--- src/rtl/control_sequencer_pkg.sv ---
// Shared types for the control sequencer: opcodes, FSM states, op classes, strobe bundle.
// Latency: n/a (types and pure helper function only).
// Backpressure: n/a.
package control_sequencer_pkg;

  localparam int OP_W = 5;
  localparam int IR_W = 32;

  localparam logic [OP_W-1:0] OP_LD   = 5'b00000;
  localparam logic [OP_W-1:0] OP_LDI  = 5'b00001;
  localparam logic [OP_W-1:0] OP_ST   = 5'b00010;
  localparam logic [OP_W-1:0] OP_ADD  = 5'b00011;
  localparam logic [OP_W-1:0] OP_SUB  = 5'b00100;
  localparam logic [OP_W-1:0] OP_AND  = 5'b00101;
  localparam logic [OP_W-1:0] OP_OR   = 5'b00110;
  localparam logic [OP_W-1:0] OP_ADDI = 5'b01100;
  localparam logic [OP_W-1:0] OP_ANDI = 5'b01101;
  localparam logic [OP_W-1:0] OP_ORI  = 5'b01110;
  localparam logic [OP_W-1:0] OP_MUL  = 5'b01111;
  localparam logic [OP_W-1:0] OP_DIV  = 5'b10000;
  localparam logic [OP_W-1:0] OP_BR   = 5'b10011;
  localparam logic [OP_W-1:0] OP_JR   = 5'b10100;
  localparam logic [OP_W-1:0] OP_IN   = 5'b10110;
  localparam logic [OP_W-1:0] OP_OUT  = 5'b10111;
  localparam logic [OP_W-1:0] OP_MFHI = 5'b11000;
  localparam logic [OP_W-1:0] OP_MFLO = 5'b11001;
  localparam logic [OP_W-1:0] OP_NOP  = 5'b11010;
  localparam logic [OP_W-1:0] OP_HALT = 5'b11011;

  // T0..T7 are consecutive so the step counter can advance by +1.
  typedef enum logic [3:0] {
    S_RESET, S_T0, S_T1, S_T2, S_T3, S_T4, S_T5, S_T6, S_T7, S_PAUSE, S_HALT
  } state_e;

  typedef enum logic [3:0] {
    C_ALU_R, C_ALU_I, C_MULDIV, C_LDI, C_LD, C_ST, C_BR, C_JR,
    C_IN, C_OUT, C_MFHI, C_MFLO, C_NOP, C_HALT, C_ILLEGAL
  } op_class_e;

  typedef struct packed {
    logic add_op;
    logic sub_op;
    logic mul_op;
    logic div_op;
    logic and_op;
    logic or_op;
  } alu_sel_t;

  // Every datapath control line plus the sequencer status bits.
  typedef struct packed {
    logic PCout;  logic Zlowout; logic Zhighout; logic MDRout; logic Cout;
    logic IN_Portout; logic LOout; logic HIout; logic BAout; logic Rout;
    logic MARIn;  logic PCIn;   logic MDRIn;  logic IRIn;  logic YIn;
    logic IncPC;  logic HiIn;   logic LoIn;   logic CIn;   logic InIn;
    logic OutIn;  logic ZIn;    logic CONIn;  logic RIn;
    logic Gra;    logic Grb;    logic Grc;
    logic read;   logic write;
    logic add;    logic subtract; logic multiply; logic divide;
    logic andSignal; logic orSignal;
    logic run;    logic illegal_op;
  } ctrl_t;

  // Final execute step of each op class; the instruction boundary follows it.
  function automatic state_e last_step(input op_class_e c);
    case (c)
      C_ALU_R, C_ALU_I, C_LDI: return S_T5;
      C_MULDIV, C_BR:          return S_T6;
      C_LD, C_ST:              return S_T7;
      default:                 return S_T3;
    endcase
  endfunction

endpackage

--- src/rtl/control_sequencer_if.sv ---
// Bundle between sequencer and datapath: IR/CON/stop into the sequencer, strobes out.
// Latency: n/a (wires only).
// Backpressure: none; strobes are asserted unconditionally each cycle.
interface control_sequencer_if #(
  parameter int IRW = control_sequencer_pkg::IR_W
);
  import control_sequencer_pkg::*;

  logic [IRW-1:0] ir;
  logic           con_ff;
  logic           stop;
  ctrl_t          ctrl;

  modport master (input ir, con_ff, stop, output ctrl);
  modport slave  (output ir, con_ff, stop, input ctrl);

endinterface

--- src/rtl/control_sequencer_opcode_decoder.sv ---
// Maps the opcode field to an op class and the ALU function it selects.
// Latency: combinational.
// Backpressure: none.
module control_sequencer_opcode_decoder
  import control_sequencer_pkg::*;
#(
  parameter int OPW = OP_W
) (
  input  logic [OPW-1:0] opcode,
  output op_class_e      op_class,
  output alu_sel_t       alu_sel
);

  // Opcode lookup; anything not listed is reported as illegal
  always_comb begin
    op_class = C_ILLEGAL;
    alu_sel  = '0;
    case (opcode)
      OP_LD:   op_class = C_LD;
      OP_LDI:  op_class = C_LDI;
      OP_ST:   op_class = C_ST;
      OP_ADD:  begin op_class = C_ALU_R;  alu_sel.add_op = 1'b1; end
      OP_SUB:  begin op_class = C_ALU_R;  alu_sel.sub_op = 1'b1; end
      OP_AND:  begin op_class = C_ALU_R;  alu_sel.and_op = 1'b1; end
      OP_OR:   begin op_class = C_ALU_R;  alu_sel.or_op  = 1'b1; end
      OP_ADDI: begin op_class = C_ALU_I;  alu_sel.add_op = 1'b1; end
      OP_ANDI: begin op_class = C_ALU_I;  alu_sel.and_op = 1'b1; end
      OP_ORI:  begin op_class = C_ALU_I;  alu_sel.or_op  = 1'b1; end
      OP_MUL:  begin op_class = C_MULDIV; alu_sel.mul_op = 1'b1; end
      OP_DIV:  begin op_class = C_MULDIV; alu_sel.div_op = 1'b1; end
      OP_BR:   op_class = C_BR;
      OP_JR:   op_class = C_JR;
      OP_IN:   op_class = C_IN;
      OP_OUT:  op_class = C_OUT;
      OP_MFHI: op_class = C_MFHI;
      OP_MFLO: op_class = C_MFLO;
      OP_NOP:  op_class = C_NOP;
      OP_HALT: op_class = C_HALT;
      default: op_class = C_ILLEGAL;
    endcase
  end

endmodule

--- src/rtl/control_sequencer.sv ---
// Moore FSM sequencing fetch (T0-T2) and per-class execute steps (T3-T7) for the datapath.
// Latency: 4 to 8 clocks per instruction from T0 through its last execute step.
// Backpressure: stop parks the FSM in PAUSE at the next instruction boundary only.
module control_sequencer
  import control_sequencer_pkg::*;
#(
  parameter int OPW = OP_W,
  parameter int IRW = IR_W
) (
  input logic                 clk,
  input logic                 clr,
  control_sequencer_if.master bus
);

  state_e    state_q, state_d;
  op_class_e cls_q, cls_d, dec_cls, cur_cls;
  alu_sel_t  alu_q, alu_d, dec_alu, cur_alu;
  ctrl_t     ctrl;
  logic      ir_unused;

  assign ir_unused = ^bus.ir[IRW-OPW-1:0];

  control_sequencer_opcode_decoder #(.OPW(OPW)) u_opcode_decoder (
    .opcode   (bus.ir[IRW-1 -: OPW]),
    .op_class (dec_cls),
    .alu_sel  (dec_alu)
  );

  // Class is decoded live in T3 (IR just loaded) and held for the later steps
  always_comb begin
    cur_cls = cls_q;
    cur_alu = alu_q;
    if (state_q == S_T3) begin
      cur_cls = dec_cls;
      cur_alu = dec_alu;
    end
    cls_d = cur_cls;
    alu_d = cur_alu;
  end

  // Next state: linear fetch, class-dependent execute length, boundary check on stop
  always_comb begin
    state_d = state_q;
    case (state_q)
      S_RESET: state_d = S_T0;
      S_T0:    state_d = S_T1;
      S_T1:    state_d = S_T2;
      S_T2:    state_d = S_T3;
      S_T3, S_T4, S_T5, S_T6, S_T7: begin
        if (state_q == S_T3 && cur_cls == C_HALT)  state_d = S_HALT;
        else if (state_q == last_step(cur_cls))    state_d = bus.stop ? S_PAUSE : S_T0;
        else                                       state_d = state_e'(state_q + 4'd1);
      end
      S_PAUSE: state_d = bus.stop ? S_PAUSE : S_T0;
      S_HALT:  state_d = S_HALT;
      default: state_d = S_RESET;
    endcase
  end

  // State and held decode; clr low aborts whatever was in flight
  always_ff @(posedge clk) begin
    if (!clr) begin
      state_q <= S_RESET;
      cls_q   <= C_NOP;
      alu_q   <= '0;
    end else begin
      state_q <= state_d;
      cls_q   <= cls_d;
      alu_q   <= alu_d;
    end
  end

  // Strobe decode from the current step and held op class
  always_comb begin
    ctrl = '0;
    case (state_q)
      S_T0: begin ctrl.run = 1'b1; ctrl.PCout = 1'b1; ctrl.MARIn = 1'b1; ctrl.IncPC = 1'b1; ctrl.ZIn = 1'b1; end
      S_T1: begin ctrl.run = 1'b1; ctrl.Zlowout = 1'b1; ctrl.PCIn = 1'b1; ctrl.read = 1'b1; ctrl.MDRIn = 1'b1; end
      S_T2: begin ctrl.run = 1'b1; ctrl.MDRout = 1'b1; ctrl.IRIn = 1'b1; end
      S_T3, S_T4, S_T5, S_T6, S_T7: begin
        ctrl.run = 1'b1;
        case (cur_cls)
          C_ALU_R, C_ALU_I: begin
            case (state_q)
              S_T3: begin ctrl.Grb = 1'b1; ctrl.Rout = 1'b1; ctrl.YIn = 1'b1; end
              S_T4: begin
                ctrl.ZIn = 1'b1;
                if (cur_cls == C_ALU_R) begin ctrl.Grc = 1'b1; ctrl.Rout = 1'b1; end
                else                          ctrl.Cout = 1'b1;
                ctrl.add       = cur_alu.add_op;
                ctrl.subtract  = cur_alu.sub_op;
                ctrl.andSignal = cur_alu.and_op;
                ctrl.orSignal  = cur_alu.or_op;
              end
              S_T5: begin ctrl.Zlowout = 1'b1; ctrl.Gra = 1'b1; ctrl.RIn = 1'b1; end
              default: ;
            endcase
          end
          C_MULDIV: begin
            case (state_q)
              S_T3: begin ctrl.Gra = 1'b1; ctrl.Rout = 1'b1; ctrl.YIn = 1'b1; end
              S_T4: begin
                ctrl.Grb = 1'b1; ctrl.Rout = 1'b1; ctrl.ZIn = 1'b1;
                ctrl.multiply = cur_alu.mul_op;
                ctrl.divide   = cur_alu.div_op;
              end
              S_T5: begin ctrl.Zlowout = 1'b1; ctrl.LoIn = 1'b1; end
              S_T6: begin ctrl.Zhighout = 1'b1; ctrl.HiIn = 1'b1; end
              default: ;
            endcase
          end
          C_LDI, C_LD, C_ST: begin
            case (state_q)
              S_T3: begin ctrl.Grb = 1'b1; ctrl.BAout = 1'b1; ctrl.YIn = 1'b1; end
              S_T4: begin ctrl.Cout = 1'b1; ctrl.add = 1'b1; ctrl.ZIn = 1'b1; end
              S_T5: begin
                ctrl.Zlowout = 1'b1;
                if (cur_cls == C_LDI) begin ctrl.Gra = 1'b1; ctrl.RIn = 1'b1; end
                else                        ctrl.MARIn = 1'b1;
              end
              S_T6: begin
                ctrl.MDRIn = 1'b1;
                if (cur_cls == C_LD) ctrl.read = 1'b1;
                else begin ctrl.Gra = 1'b1; ctrl.Rout = 1'b1; end
              end
              S_T7: begin
                if (cur_cls == C_LD) begin ctrl.MDRout = 1'b1; ctrl.Gra = 1'b1; ctrl.RIn = 1'b1; end
                else                       ctrl.write = 1'b1;
              end
              default: ;
            endcase
          end
          C_BR: begin
            case (state_q)
              S_T3: begin ctrl.Gra = 1'b1; ctrl.Rout = 1'b1; ctrl.CONIn = 1'b1; end
              S_T4: begin ctrl.PCout = 1'b1; ctrl.YIn = 1'b1; end
              S_T5: begin ctrl.Cout = 1'b1; ctrl.add = 1'b1; ctrl.ZIn = 1'b1; end
              S_T6: begin ctrl.Zlowout = 1'b1; ctrl.PCIn = bus.con_ff; end
              default: ;
            endcase
          end
          C_JR:      begin ctrl.Gra = 1'b1; ctrl.Rout = 1'b1; ctrl.PCIn = 1'b1; end
          C_IN:      begin ctrl.IN_Portout = 1'b1; ctrl.Gra = 1'b1; ctrl.RIn = 1'b1; end
          C_OUT:     begin ctrl.Gra = 1'b1; ctrl.Rout = 1'b1; ctrl.OutIn = 1'b1; end
          C_MFHI:    begin ctrl.HIout = 1'b1; ctrl.Gra = 1'b1; ctrl.RIn = 1'b1; end
          C_MFLO:    begin ctrl.LOout = 1'b1; ctrl.Gra = 1'b1; ctrl.RIn = 1'b1; end
          C_ILLEGAL: ctrl.illegal_op = 1'b1;
          default: ;
        endcase
      end
      default: ;
    endcase
  end

  assign bus.ctrl = ctrl;

endmodule
--- src/flat_wrapper.sv ---
// flat-port wrapper written by rule: the top's interface ports become plain ports
module control_sequencer_flat import control_sequencer_pkg::*;
#(
  parameter int OPW = OP_W,
  parameter int IRW = IR_W
)
  (clk, clr, bus_ir, bus_con_ff, bus_stop, bus_ctrl);
  control_sequencer_if #(.IRW(IRW)) bus_i ();
  input logic clk;
  input logic clr;
  input wire logic [$bits(bus_i.ir)-1:0] bus_ir;
  input wire logic [$bits(bus_i.con_ff)-1:0] bus_con_ff;
  input wire logic [$bits(bus_i.stop)-1:0] bus_stop;
  output wire logic [$bits(bus_i.ctrl)-1:0] bus_ctrl;
  assign bus_i.ir = bus_ir;
  assign bus_i.con_ff = bus_con_ff;
  assign bus_i.stop = bus_stop;
  assign bus_ctrl = bus_i.ctrl;
  control_sequencer #(.OPW(OPW), .IRW(IRW)) u_core (.clk(clk), .clr(clr), .bus(bus_i));
endmodule
--- config.mk ---
export PLATFORM = asap7
export DESIGN_NAME = control_sequencer_flat
export DESIGN_NICKNAME = d
export VERILOG_FILES = /design/src/rtl/control_sequencer_pkg.sv /design/src/rtl/control_sequencer_if.sv /design/src/rtl/control_sequencer_opcode_decoder.sv /design/src/rtl/control_sequencer.sv /design/src/flat_wrapper.sv
export SDC_FILE = /design/constraint.sdc
export NUM_CORES = 1
export LEC_CHECK = 0
export BUFFER_PORTS_ARGS = -buffer_cell BUFx2_ASAP7_75t_R
export CORE_ASPECT_RATIO = 0.6
export CORE_UTILIZATION = 55
export CORNER = TC
export CTS_CLUSTER_DIAMETER = 20
export CTS_CLUSTER_SIZE = 12
export DETAILED_ROUTE_END_ITERATION = 16
export MAX_ROUTING_LAYER = M5
export PLACE_DENSITY = 0.87
export SLEW_MARGIN = 20
export SYNTH_ARGS = -nofsm -noshare
export SYNTH_HDL_FRONTEND = slang
export SYNTH_SLANG_ARGS = --single-unit
--- constraint.sdc ---
# times in ps, capacitances in fF
create_clock -name clk -period 1100 [get_ports clk]
set_input_delay 110 -clock clk [delete_from_list [all_inputs] [get_ports clk]]
set_output_delay 110 -clock clk [all_outputs]
set_load 5 [all_outputs]
==> results.cfg, run 1 <==
[floorplan]
start_util = 0.564
die_x_um = 10.7
die-area_um2 = 77.7
ioPinCount = 73
rows = 19
die_h_um = 7.24
core_area_um2 = 44.6

[final_layout]
insertedDiodeCount = 0
finish.utilization = 0.622
area_growth_pct = 10.2
fillerInstances = 265
register_area_um2 = 4.08
drive_gt1_frac = 0.429
multiInputGateArea_um2 = 18.2
nNetsFinal = 298
final_cells = 299

[power_and_ir_drop]
switching_share = 0.384
vdd_drop_max_v = 0.000592
power_uw = 44.6
internal_power_uw = 27.5
p_leak_nw = 27.5
power.density_nw_per_um2 = 1610
p_sw_uw = 17.1
pwr-share-clk = 0.215
seqPwrFrac = 0.372
combPwrFrac = 0.413

[sta]
worstMarginPinSlew_ps = 139
period_needed_ps = 675
fin_skew_ps = 2.89
fin_tns_setup_ps = 0
rsz0062_at_grt = false
relSlewSlack = 0.565
fin_crit_sh = 0.614
hold_viol_final = 0
max_freq_mhz = 1480
setup_viol = 0
drv_slew = 0

[synth]
syn-cell-area_um2 = 25.2
synth-seq-cells = 14
yosysMostFrequentCell = AND2x2
synthTopCellsByArea = DFFHQNx1 (16%), AND2x2 (11%), AND3x1 (7.6%)
yosysWarningCount = 1
synth_cell_types = 34
ys_seq_area_frac = 0.162
netlist_instances = 233
async_reset_ff_frac = 0
synth_ff_type = DFFHQNx1
synth_top_cell_by_area = DFFHQNx1
synth_common_cells = AND2x2 (31), AND3x1 (22), AO21x1 (22)
yosys.area.top_type_share = 0.162
syn_avg_cell_area_um2 = 0.108

[clock_tree]
cts_max_level = 1
cts_root_buf = BUFx2
cts_tree = built
clockBufferDepth = 2
holdBufCountCts = 0
clock_sink_count = 14
cts_buffers = 3
cts_setup_buffers = 0
cts_resized = 0
insertion_delay_ps = 43
cts.clk_slew.worst_paths_ps = 27

[routing]
ant_nets = 0
wl_per_cell_um = 1.95
first_pass_iters = 4
vias = 2339
finalWirelength_um = 582
first_iter_violations = 132
viasPerCell = 7.82
drc = 0

[global_route]
grt_pass1_vias = 1989
grt_usage = 0.121
overflow = 0
grt_start_max_net_pins = 19
grt_pass1_wl_um = 938

[critical_path]
critPathLaunchType = register
critical_path_class = reg -> out
critPathMaxFanout = 18
required_ps = 990
r2r_start = u_core.state_q[2]$_SDFF_PN0_
cp.arrival_ps = 565
r2r_setup_slack_ps = 600
cp-startpoint = u_core.state_q[2]$_SDFF_PN0_
endpoint_kind = primary output

[status]
outcome = complete, no violations

[placement]
place.gp.congestion = 0.633
portBuffers = 43
dp.cells = 295
hpwlAfterDp_um = 449

[min_path]
worstHoldPathType = reg -> reg
worstHoldStart = u_core.alu_q[4]$_SDFF_PN0_

[job]
drv_cap = 0
==> power groups by stage <==
stage	registers, mW	clock network, mW	logic (mW)
final	0.0166	0.00960	0.0184
after global placement	0.0172	0	0.0180
after floorplan	0.0165	0	0.0175
after global routing	0.0166	0.0102	0.0191
after CTS	0.0166	0.00971	0.0183
after detailed placement	0.0172	0	0.0182
==> worst paths after layout <==
| kind | endpoint | cells after the start |
|---|---|---|
| setup / recovery | bus_ctrl[7] | 10 |
| hold reg to reg | u_core.alu_q[4]$_SDFF_PN0_ | 2 |
| hold / removal | u_core.alu_q[4]$_SDFF_PN0_ | 2 |
| setup reg to reg | u_core.state_q[1]$_SDFF_PN0_ | 9 |
==> sequential cells by signal, summed over array words and instances (netlist names) <==
| name | count |
|---|---|
| u_core.state_q | 4 |
| u_core.alu_q | 6 |
| u_core.cls_q | 4 |
==> stage by stage <==
stage | worst slack, ps | hold slack, ps | area [um^2]
CTS | 433 | 63.4 | 27.7
global route | 408 | 66.6 | 27.7
floorplan | 587 | 62.3 | 25.2
detailed placement | 485 | 63.8 | 27.4
finish | 425 | 63.2 | 27.7
global placement | 487 | 63.2 | 27.4
==> cells in the final DEF (no fill, tap or decap), drive strengths merged, types with 2 or more instances in the layout <==
cell	count
INV	17
OA211	5
OR4	7
OA21	8
AND4	9
OR2	6
XNOR2	5
AO221	4
AO22	3
AO21	22
OR3	8
AOI22	2
DFFHQN	14
TIELO	2
AO32	6
BUF	47
AND2	31
AND3	22
OR5	4
NOR2	19
NAND2	11
OA22	2
==> per-layer routing <==
| layer | GRT usage | routed length, um |
|---|---|---|
| M2 | 0.245 | 232 |
| M5 | 0.0149 | 13 |
| M7 | - | 0 |
| M6 | - | 0 |
| M3 | 0.165 | 247 |
| M4 | 0.0275 | 88 |
==> critical path: stages (launching register included) <==
cell	delay [ps]
DFFHQNx1	92
INVx2	30
AND4x1	92
AND2x2	40
AO32x1	56
INVx1	39
AND2x2	36
AO32x1	41
AO32x1	40
AO21x1	24
BUFx2	28
==> logic make-up after synthesis <==
kind of cell,share of synthesized area
other,0.00174
xor gates and xnor gates,0.0319
AOI/OAI and AO/OA,0.258
and+or+nand+nor,0.432
DFF,0.162
buffers and inverters,0.115
==> cell type report <==
type | count | share of cell area
multi-input combinational | 181 | 0.655
sequential | 14 | 0.147
timing repair buffer | 43 | 0.113
tap | 38 | 0.0400
inverter | 17 | 0.0300
clock buffer | 4 | 0.0121
tie | 2 | 0.00315
No activity file was read; power rests on OpenSTA's default activity.
==> run 2: changes to the inputs <==
- CORE_UTILIZATION: 55 -> 46
- PLACE_DENSITY: 0.87 -> 0.78
- clock period: 1100 -> 610 ps (I/O delays scaled with it)
==> results.cfg, run 2 (synthesized netlist as in run 1, its figures left out) <==
[routing]
ant_nets = 0
first_iter_violations = 103
first_pass_iters = 3
wl_m3_um = 238
viasPerCell = 7.52
vias = 2279
wl_per_cell_um = 1.96
wl_m4_um = 87
wl_m2_um = 259
drc = 0
finalWirelength_um = 595

[critical_path]
path_buf_inv = 3
reg2reg_depth = 10
cp.arrival_ps = 482
critPathMaxFanout = 12
r2r_setup_slack_ps = 182
slowest_stage = DFFHQNx1
r2r_start = u_core.state_q[3]$_SDFF_PN0_
cpLargestDelayFamily = simple AND/OR/NAND/NOR gates
critical_path_class = reg -> out
crit_chain = INVx1, OR4x1, BUFx3, NAND2x1, OA31x2, NOR2x1, AND2x2, AO21x1, AO221x1, OA21x2, BUFx2
endpoint_kind = primary output
required_ps = 549
cpPeakStageDelay_ps = 87
regToRegEndpoint = u_core.state_q[1]$_SDFF_PN0_
critPathLaunchType = register

[sta]
setup_slack_ps = 67.4
whs_ps = 45.2
relSlewSlack = 0.750
worstMarginPinSlew_ps = 80.1
drv_slew = 0
max_freq_mhz = 1840
fin_crit_sh = 0.890
rsz0062_at_grt = false
fin_tns_setup_ps = 0
setup_viol = 0
fin_skew_ps = 3.33
hold_viol_final = 0
period_needed_ps = 543

[floorplan]
start_util = 0.490
rows = 20
die_x_um = 11.5
die_h_um = 7.73
core_area_um2 = 51.3
die-area_um2 = 89.3
ioPinCount = 73

[clock_tree]
clockBufferDepth = 2
cts_setup_buffers = 0
cts_buffers = 3
clock_sink_count = 14
holdBufCountCts = 0
cts_root_buf = BUFx2
cts_max_level = 1
cts.clk_slew.worst_paths_ps = 26
insertion_delay_ps = 43
cts_tree = built
cts_resized = 0

[final_layout]
top_regs = u_core.alu_q x6, u_core.cls_q x4, u_core.state_q x4
final_cell_mix = BUFx2 (46), AND2x2 (31), AND3x1 (22), AO21x1 (22), NOR2x1 (19)
final_common_cell = BUFx2
finish.utilization = 0.544
largest_reg_flops = 6
drive_gt1_frac = 0.433
fillerInstances = 299
insertedDiodeCount = 0
stdcell_area_um2 = 27.9
area_growth_pct = 11.0
nNetsFinal = 301
regMostFlops = u_core.alu_q

[placement]
hpwlAfterDp_um = 472
dp_slack_ps = 98.3
portBuffers = 43
place.gp.congestion = 0.627
dpl_cell_area_um2 = 27.7

[global_route]
grt_usage = 0.104
grt_pass1_wl_um = 944
grt_pass1_vias = 1976
grt_start_max_net_pins = 18
overflow = 0

[min_path]
whs_path_depth = 2
worstHoldPathType = in -> reg
worstHoldStart = clr
hold_end = u_core.cls_q[2]$_SDFF_PN1_

[power_and_ir_drop]
power.density_nw_per_um2 = 2770
vdd_drop_max_v = 0.00102
p_leak_nw = 28.0

[job]
drv_cap = 0

[status]
outcome = complete, no violations
[run 2: stage by stage]
stage,power (mW),std cells
finish,0.0773,303
global route,0.0797,303
floorplan,0.0614,234
CTS,0.0773,303
global placement,0.0642,300
detailed placement,0.0644,300
[run 2: worst reg2reg max path, stage delays in order, from the launching register on]
cell and delay [ps]:
DFFHQNx1 87, INVx1 42, OR4x1 50, BUFx3 31, NAND2x1 14, OA31x2 43, NOR2x1 33, AO21x1 32
AO22x2 34, AO21x1 24, OA211x2 35
[run 2: layout make-up]
cell class,count,area (um^2),share of cell area
Multi-Input combinational cell,181,18.2,0.650
Inverter,17,0.831,0.0297
Sequential cell,14,4.08,0.146
Clock buffer,3,0.219,0.00783
Tie cell,2,0.0875,0.00313
Timing Repair Buffer,46,3.40,0.122
Tap cell,40,1.17,0.0418
[run 2: power by group]
part,internal (mW),switching [mW]
Clock,0.00511,0.00858
Combinational,0.0136,0.0205
Sequential,0.0282,0.00126
Total,0.0469,0.0303
[run 2: routing by layer]
layer / track usage / vias to the layer above / share of wire
M2: 0.223 / 1163 / 0.44
M1: - / 892 / -
M5: 0.00826 / 0 / 0.017
M7: - / - / 0
M4: 0.0271 / 19 / 0.15
M6: - / 0 / 0
M3: 0.131 / 205 / 0.40
[run 2: worst max-delay path by stage]
stage / from / depth (start not counted) / endpoint / slack (ps)
2_1_floorplan: u_core.state_q[2]$_SDFF_PN0_ / 11 / bus_ctrl[32] / 193
3_3_place_gp: bus_ir[31] / 11 / bus_ctrl[32] / 101
3_5_place_dp: bus_ir[31] / 11 / bus_ctrl[32] / 98
4_1_cts: u_core.state_q[3]$_SDFF_PN0_ / 11 / bus_ctrl[12] / 71
5_1_grt: u_core.state_q[3]$_SDFF_PN0_ / 11 / bus_ctrl[12] / 49
6_report: u_core.state_q[3]$_SDFF_PN0_ / 11 / bus_ctrl[12] / 67
==> run 3: changes to the inputs <==
--- a/config.mk
+++ b/config.mk
@@ -15,4 +15,5 @@
 export MAX_ROUTING_LAYER = M5
 export PLACE_DENSITY = 0.78
+export SETUP_SLACK_MARGIN = 40.0
 export SLEW_MARGIN = 20
 export SYNTH_ARGS = -nofsm -noshare
==> constraint.sdc (replaced) <==
# times in ps, capacitances in fF
create_clock -name clk -period 610 [get_ports clk]
set_input_delay 122 -clock clk [delete_from_list [all_inputs] [get_ports clk]]
set_output_delay 122 -clock clk [all_outputs]
set_load 2 [all_outputs]
==> results.cfg, run 3 (synthesized netlist as in run 1, its figures left out) <==
[placement]
portBuffers = 43
hpwlAfterDp_um = 464
dp.cells = 304
place.gp.congestion = 0.634

[floorplan]
start_util = 0.490
die_h_um = 7.73
core_area_um2 = 51.3
die_x_um = 11.5
ioPinCount = 73
rows = 20
die-area_um2 = 89.3

[routing]
viasPerCell = 7.36
drc = 0
first_iter_violations = 88
vias = 2317
first_pass_iters = 4
ant_nets = 0
finalWirelength_um = 586
wl_per_cell_um = 1.86

[final_layout]
area_growth_pct = 16.8
top_regs = u_core.alu_q x6, u_core.cls_q x4, u_core.state_q x4
insertedDiodeCount = 0
nNetsFinal = 313
final_cells = 315
regMostFlops = u_core.alu_q
register_area_um2 = 4.10
final_common_cell = BUFx2
largest_reg_flops = 6
final_cell_mix = BUFx2 (45), AND2x2 (30), AND3x1 (22), AO21x1 (22), NOR2x1 (17)
fillerInstances = 283
multiInputGateArea_um2 = 18.4
drive_gt1_frac = 0.487

[critical_path]
critical_path_class = in -> out
critPathLaunchType = input pin
cpPeakStageDelay_ps = 48
required_ps = 488
crit_chain = BUFx2, BUFx6f, OR5x1, AND2x2, AO32x2, INVx3, AND2x2, AO32x1, AO32x1, OA21x2, BUFx2
critPathMaxFanout = 8
slowest_stage = AO32x2
endpoint_kind = primary output
cp.arrival_ps = 441

[global_route]
grt_pass1_wl_um = 928
use_m2 = 0.212
overflow = 0
grt_start_max_net_pins = 18
busiest_layer = M2
grtUsagem4 = 0.0338
grt_usage = 0.103
m3_usage = 0.129
grt_pass1_vias = 2006

[sta]
fin_skew_ps = 3.81
fin_tns_setup_ps = 0
relSlewSlack = 0.743
setup_viol = 0
worstMarginPinSlew_ps = 82.3
rsz0062_at_grt = false
max_freq_mhz = 1780
drv_slew = 0
hold_viol_final = 0
fin_crit_sh = 0.922
period_needed_ps = 563

[clock_tree]
cts_max_level = 1
insertion_delay_ps = 43
holdBufCountCts = 0
cts_tree = built
clock_sink_count = 14
clockBufferDepth = 2
cts_root_buf = BUFx2
cts_buffers = 3
cts.clk_slew.worst_paths_ps = 24

[job]
drv_cap = 0

[status]
outcome = complete, no violations

[power_and_ir_drop]
vdd_drop_max_v = 0.00105
power.density_nw_per_um2 = 2630
p_leak_nw = 30.7

[min_path]
worstHoldPathType = reg -> reg
run 3: cell types whose count changed in the layout (fill, tap and decap cells not counted), moves of 2 or more:
cell	previous run	this run
INVx1	13	10
INVx2	3	5
BUFx6f	0	2
NOR2x1	19	17
NOR2x2	0	2
BUFx3	3	14
run 3: metrics by stage:
stage	area, um^2	util	hold WS [ps]	power (mW)	setup slack (ps)
6_report	29.4	0.573	64.6	0.0774	47.3
5_1_grt	29.4	0.573	66.4	0.0797	39.7
4_1_cts	28.6	0.557	65.2	0.0756	40.8
3_5_place_dp	28.1	0.548	65.6	0.0622	14.3
3_3_place_gp	28.1	0.548	63.6	0.0621	17.6
2_1_floorplan	25.2	-	62.3	0.0584	82.8
run 3: area by class of cell:
| cell class | count | share of cell area |
|---|---|---|
| inverter | 17 | 0.0303 |
| tap | 40 | 0.0397 |
| timing repair buffer | 58 | 0.156 |
| clock buffer | 3 | 0.00744 |
| sequential | 14 | 0.139 |
| tie | 2 | 0.00298 |
| multi-input combinational | 181 | 0.625 |
run 3: critical path, delay by kind of cell:
kind	cells	cell delay, ps
buf+inv	4	90
compound gates	4	135
simple gates	3	91
run 3: per-layer routing:
layer	up-vias	routed length, um
M6	0	0
M3	235	227
M7	-	0
M2	1147	243
M4	19	104
M1	916	-
M5	0	10
run 3: power breakdown:
group / switching [mW] / internal, mW / leakage (nW) / total, mW
combinational: 0.0189 / 0.0158 / 27.4 / 0.0347
sequential: 0.000647 / 0.0282 / 3.13 / 0.0289
clock: 0.00865 / 0.00511 / 0.205 / 0.0138
run 3: worst paths after layout:
kind / from / to / slack, ps / cells past startpoint
worst min register to register: u_core.alu_q[4]$_SDFF_PN0_ / u_core.alu_q[4]$_SDFF_PN0_ / 65 / 2
worst max register to register: u_core.state_q[2]$_SDFF_PN0_ / u_core.state_q[1]$_SDFF_PN0_ / 215 / 10
worst max-delay path: bus_ir[30] / bus_ctrl[12] / 47 / 11
worst min-delay path: u_core.alu_q[4]$_SDFF_PN0_ / u_core.alu_q[4]$_SDFF_PN0_ / 65 / 2
run 3: timing repair:
action,CTS,global route
pin swaps,1,4
setup buffers,1,7
setup endpoints to repair,5,6
endpoints found under the hold margin,0,0
resized for setup,6,7
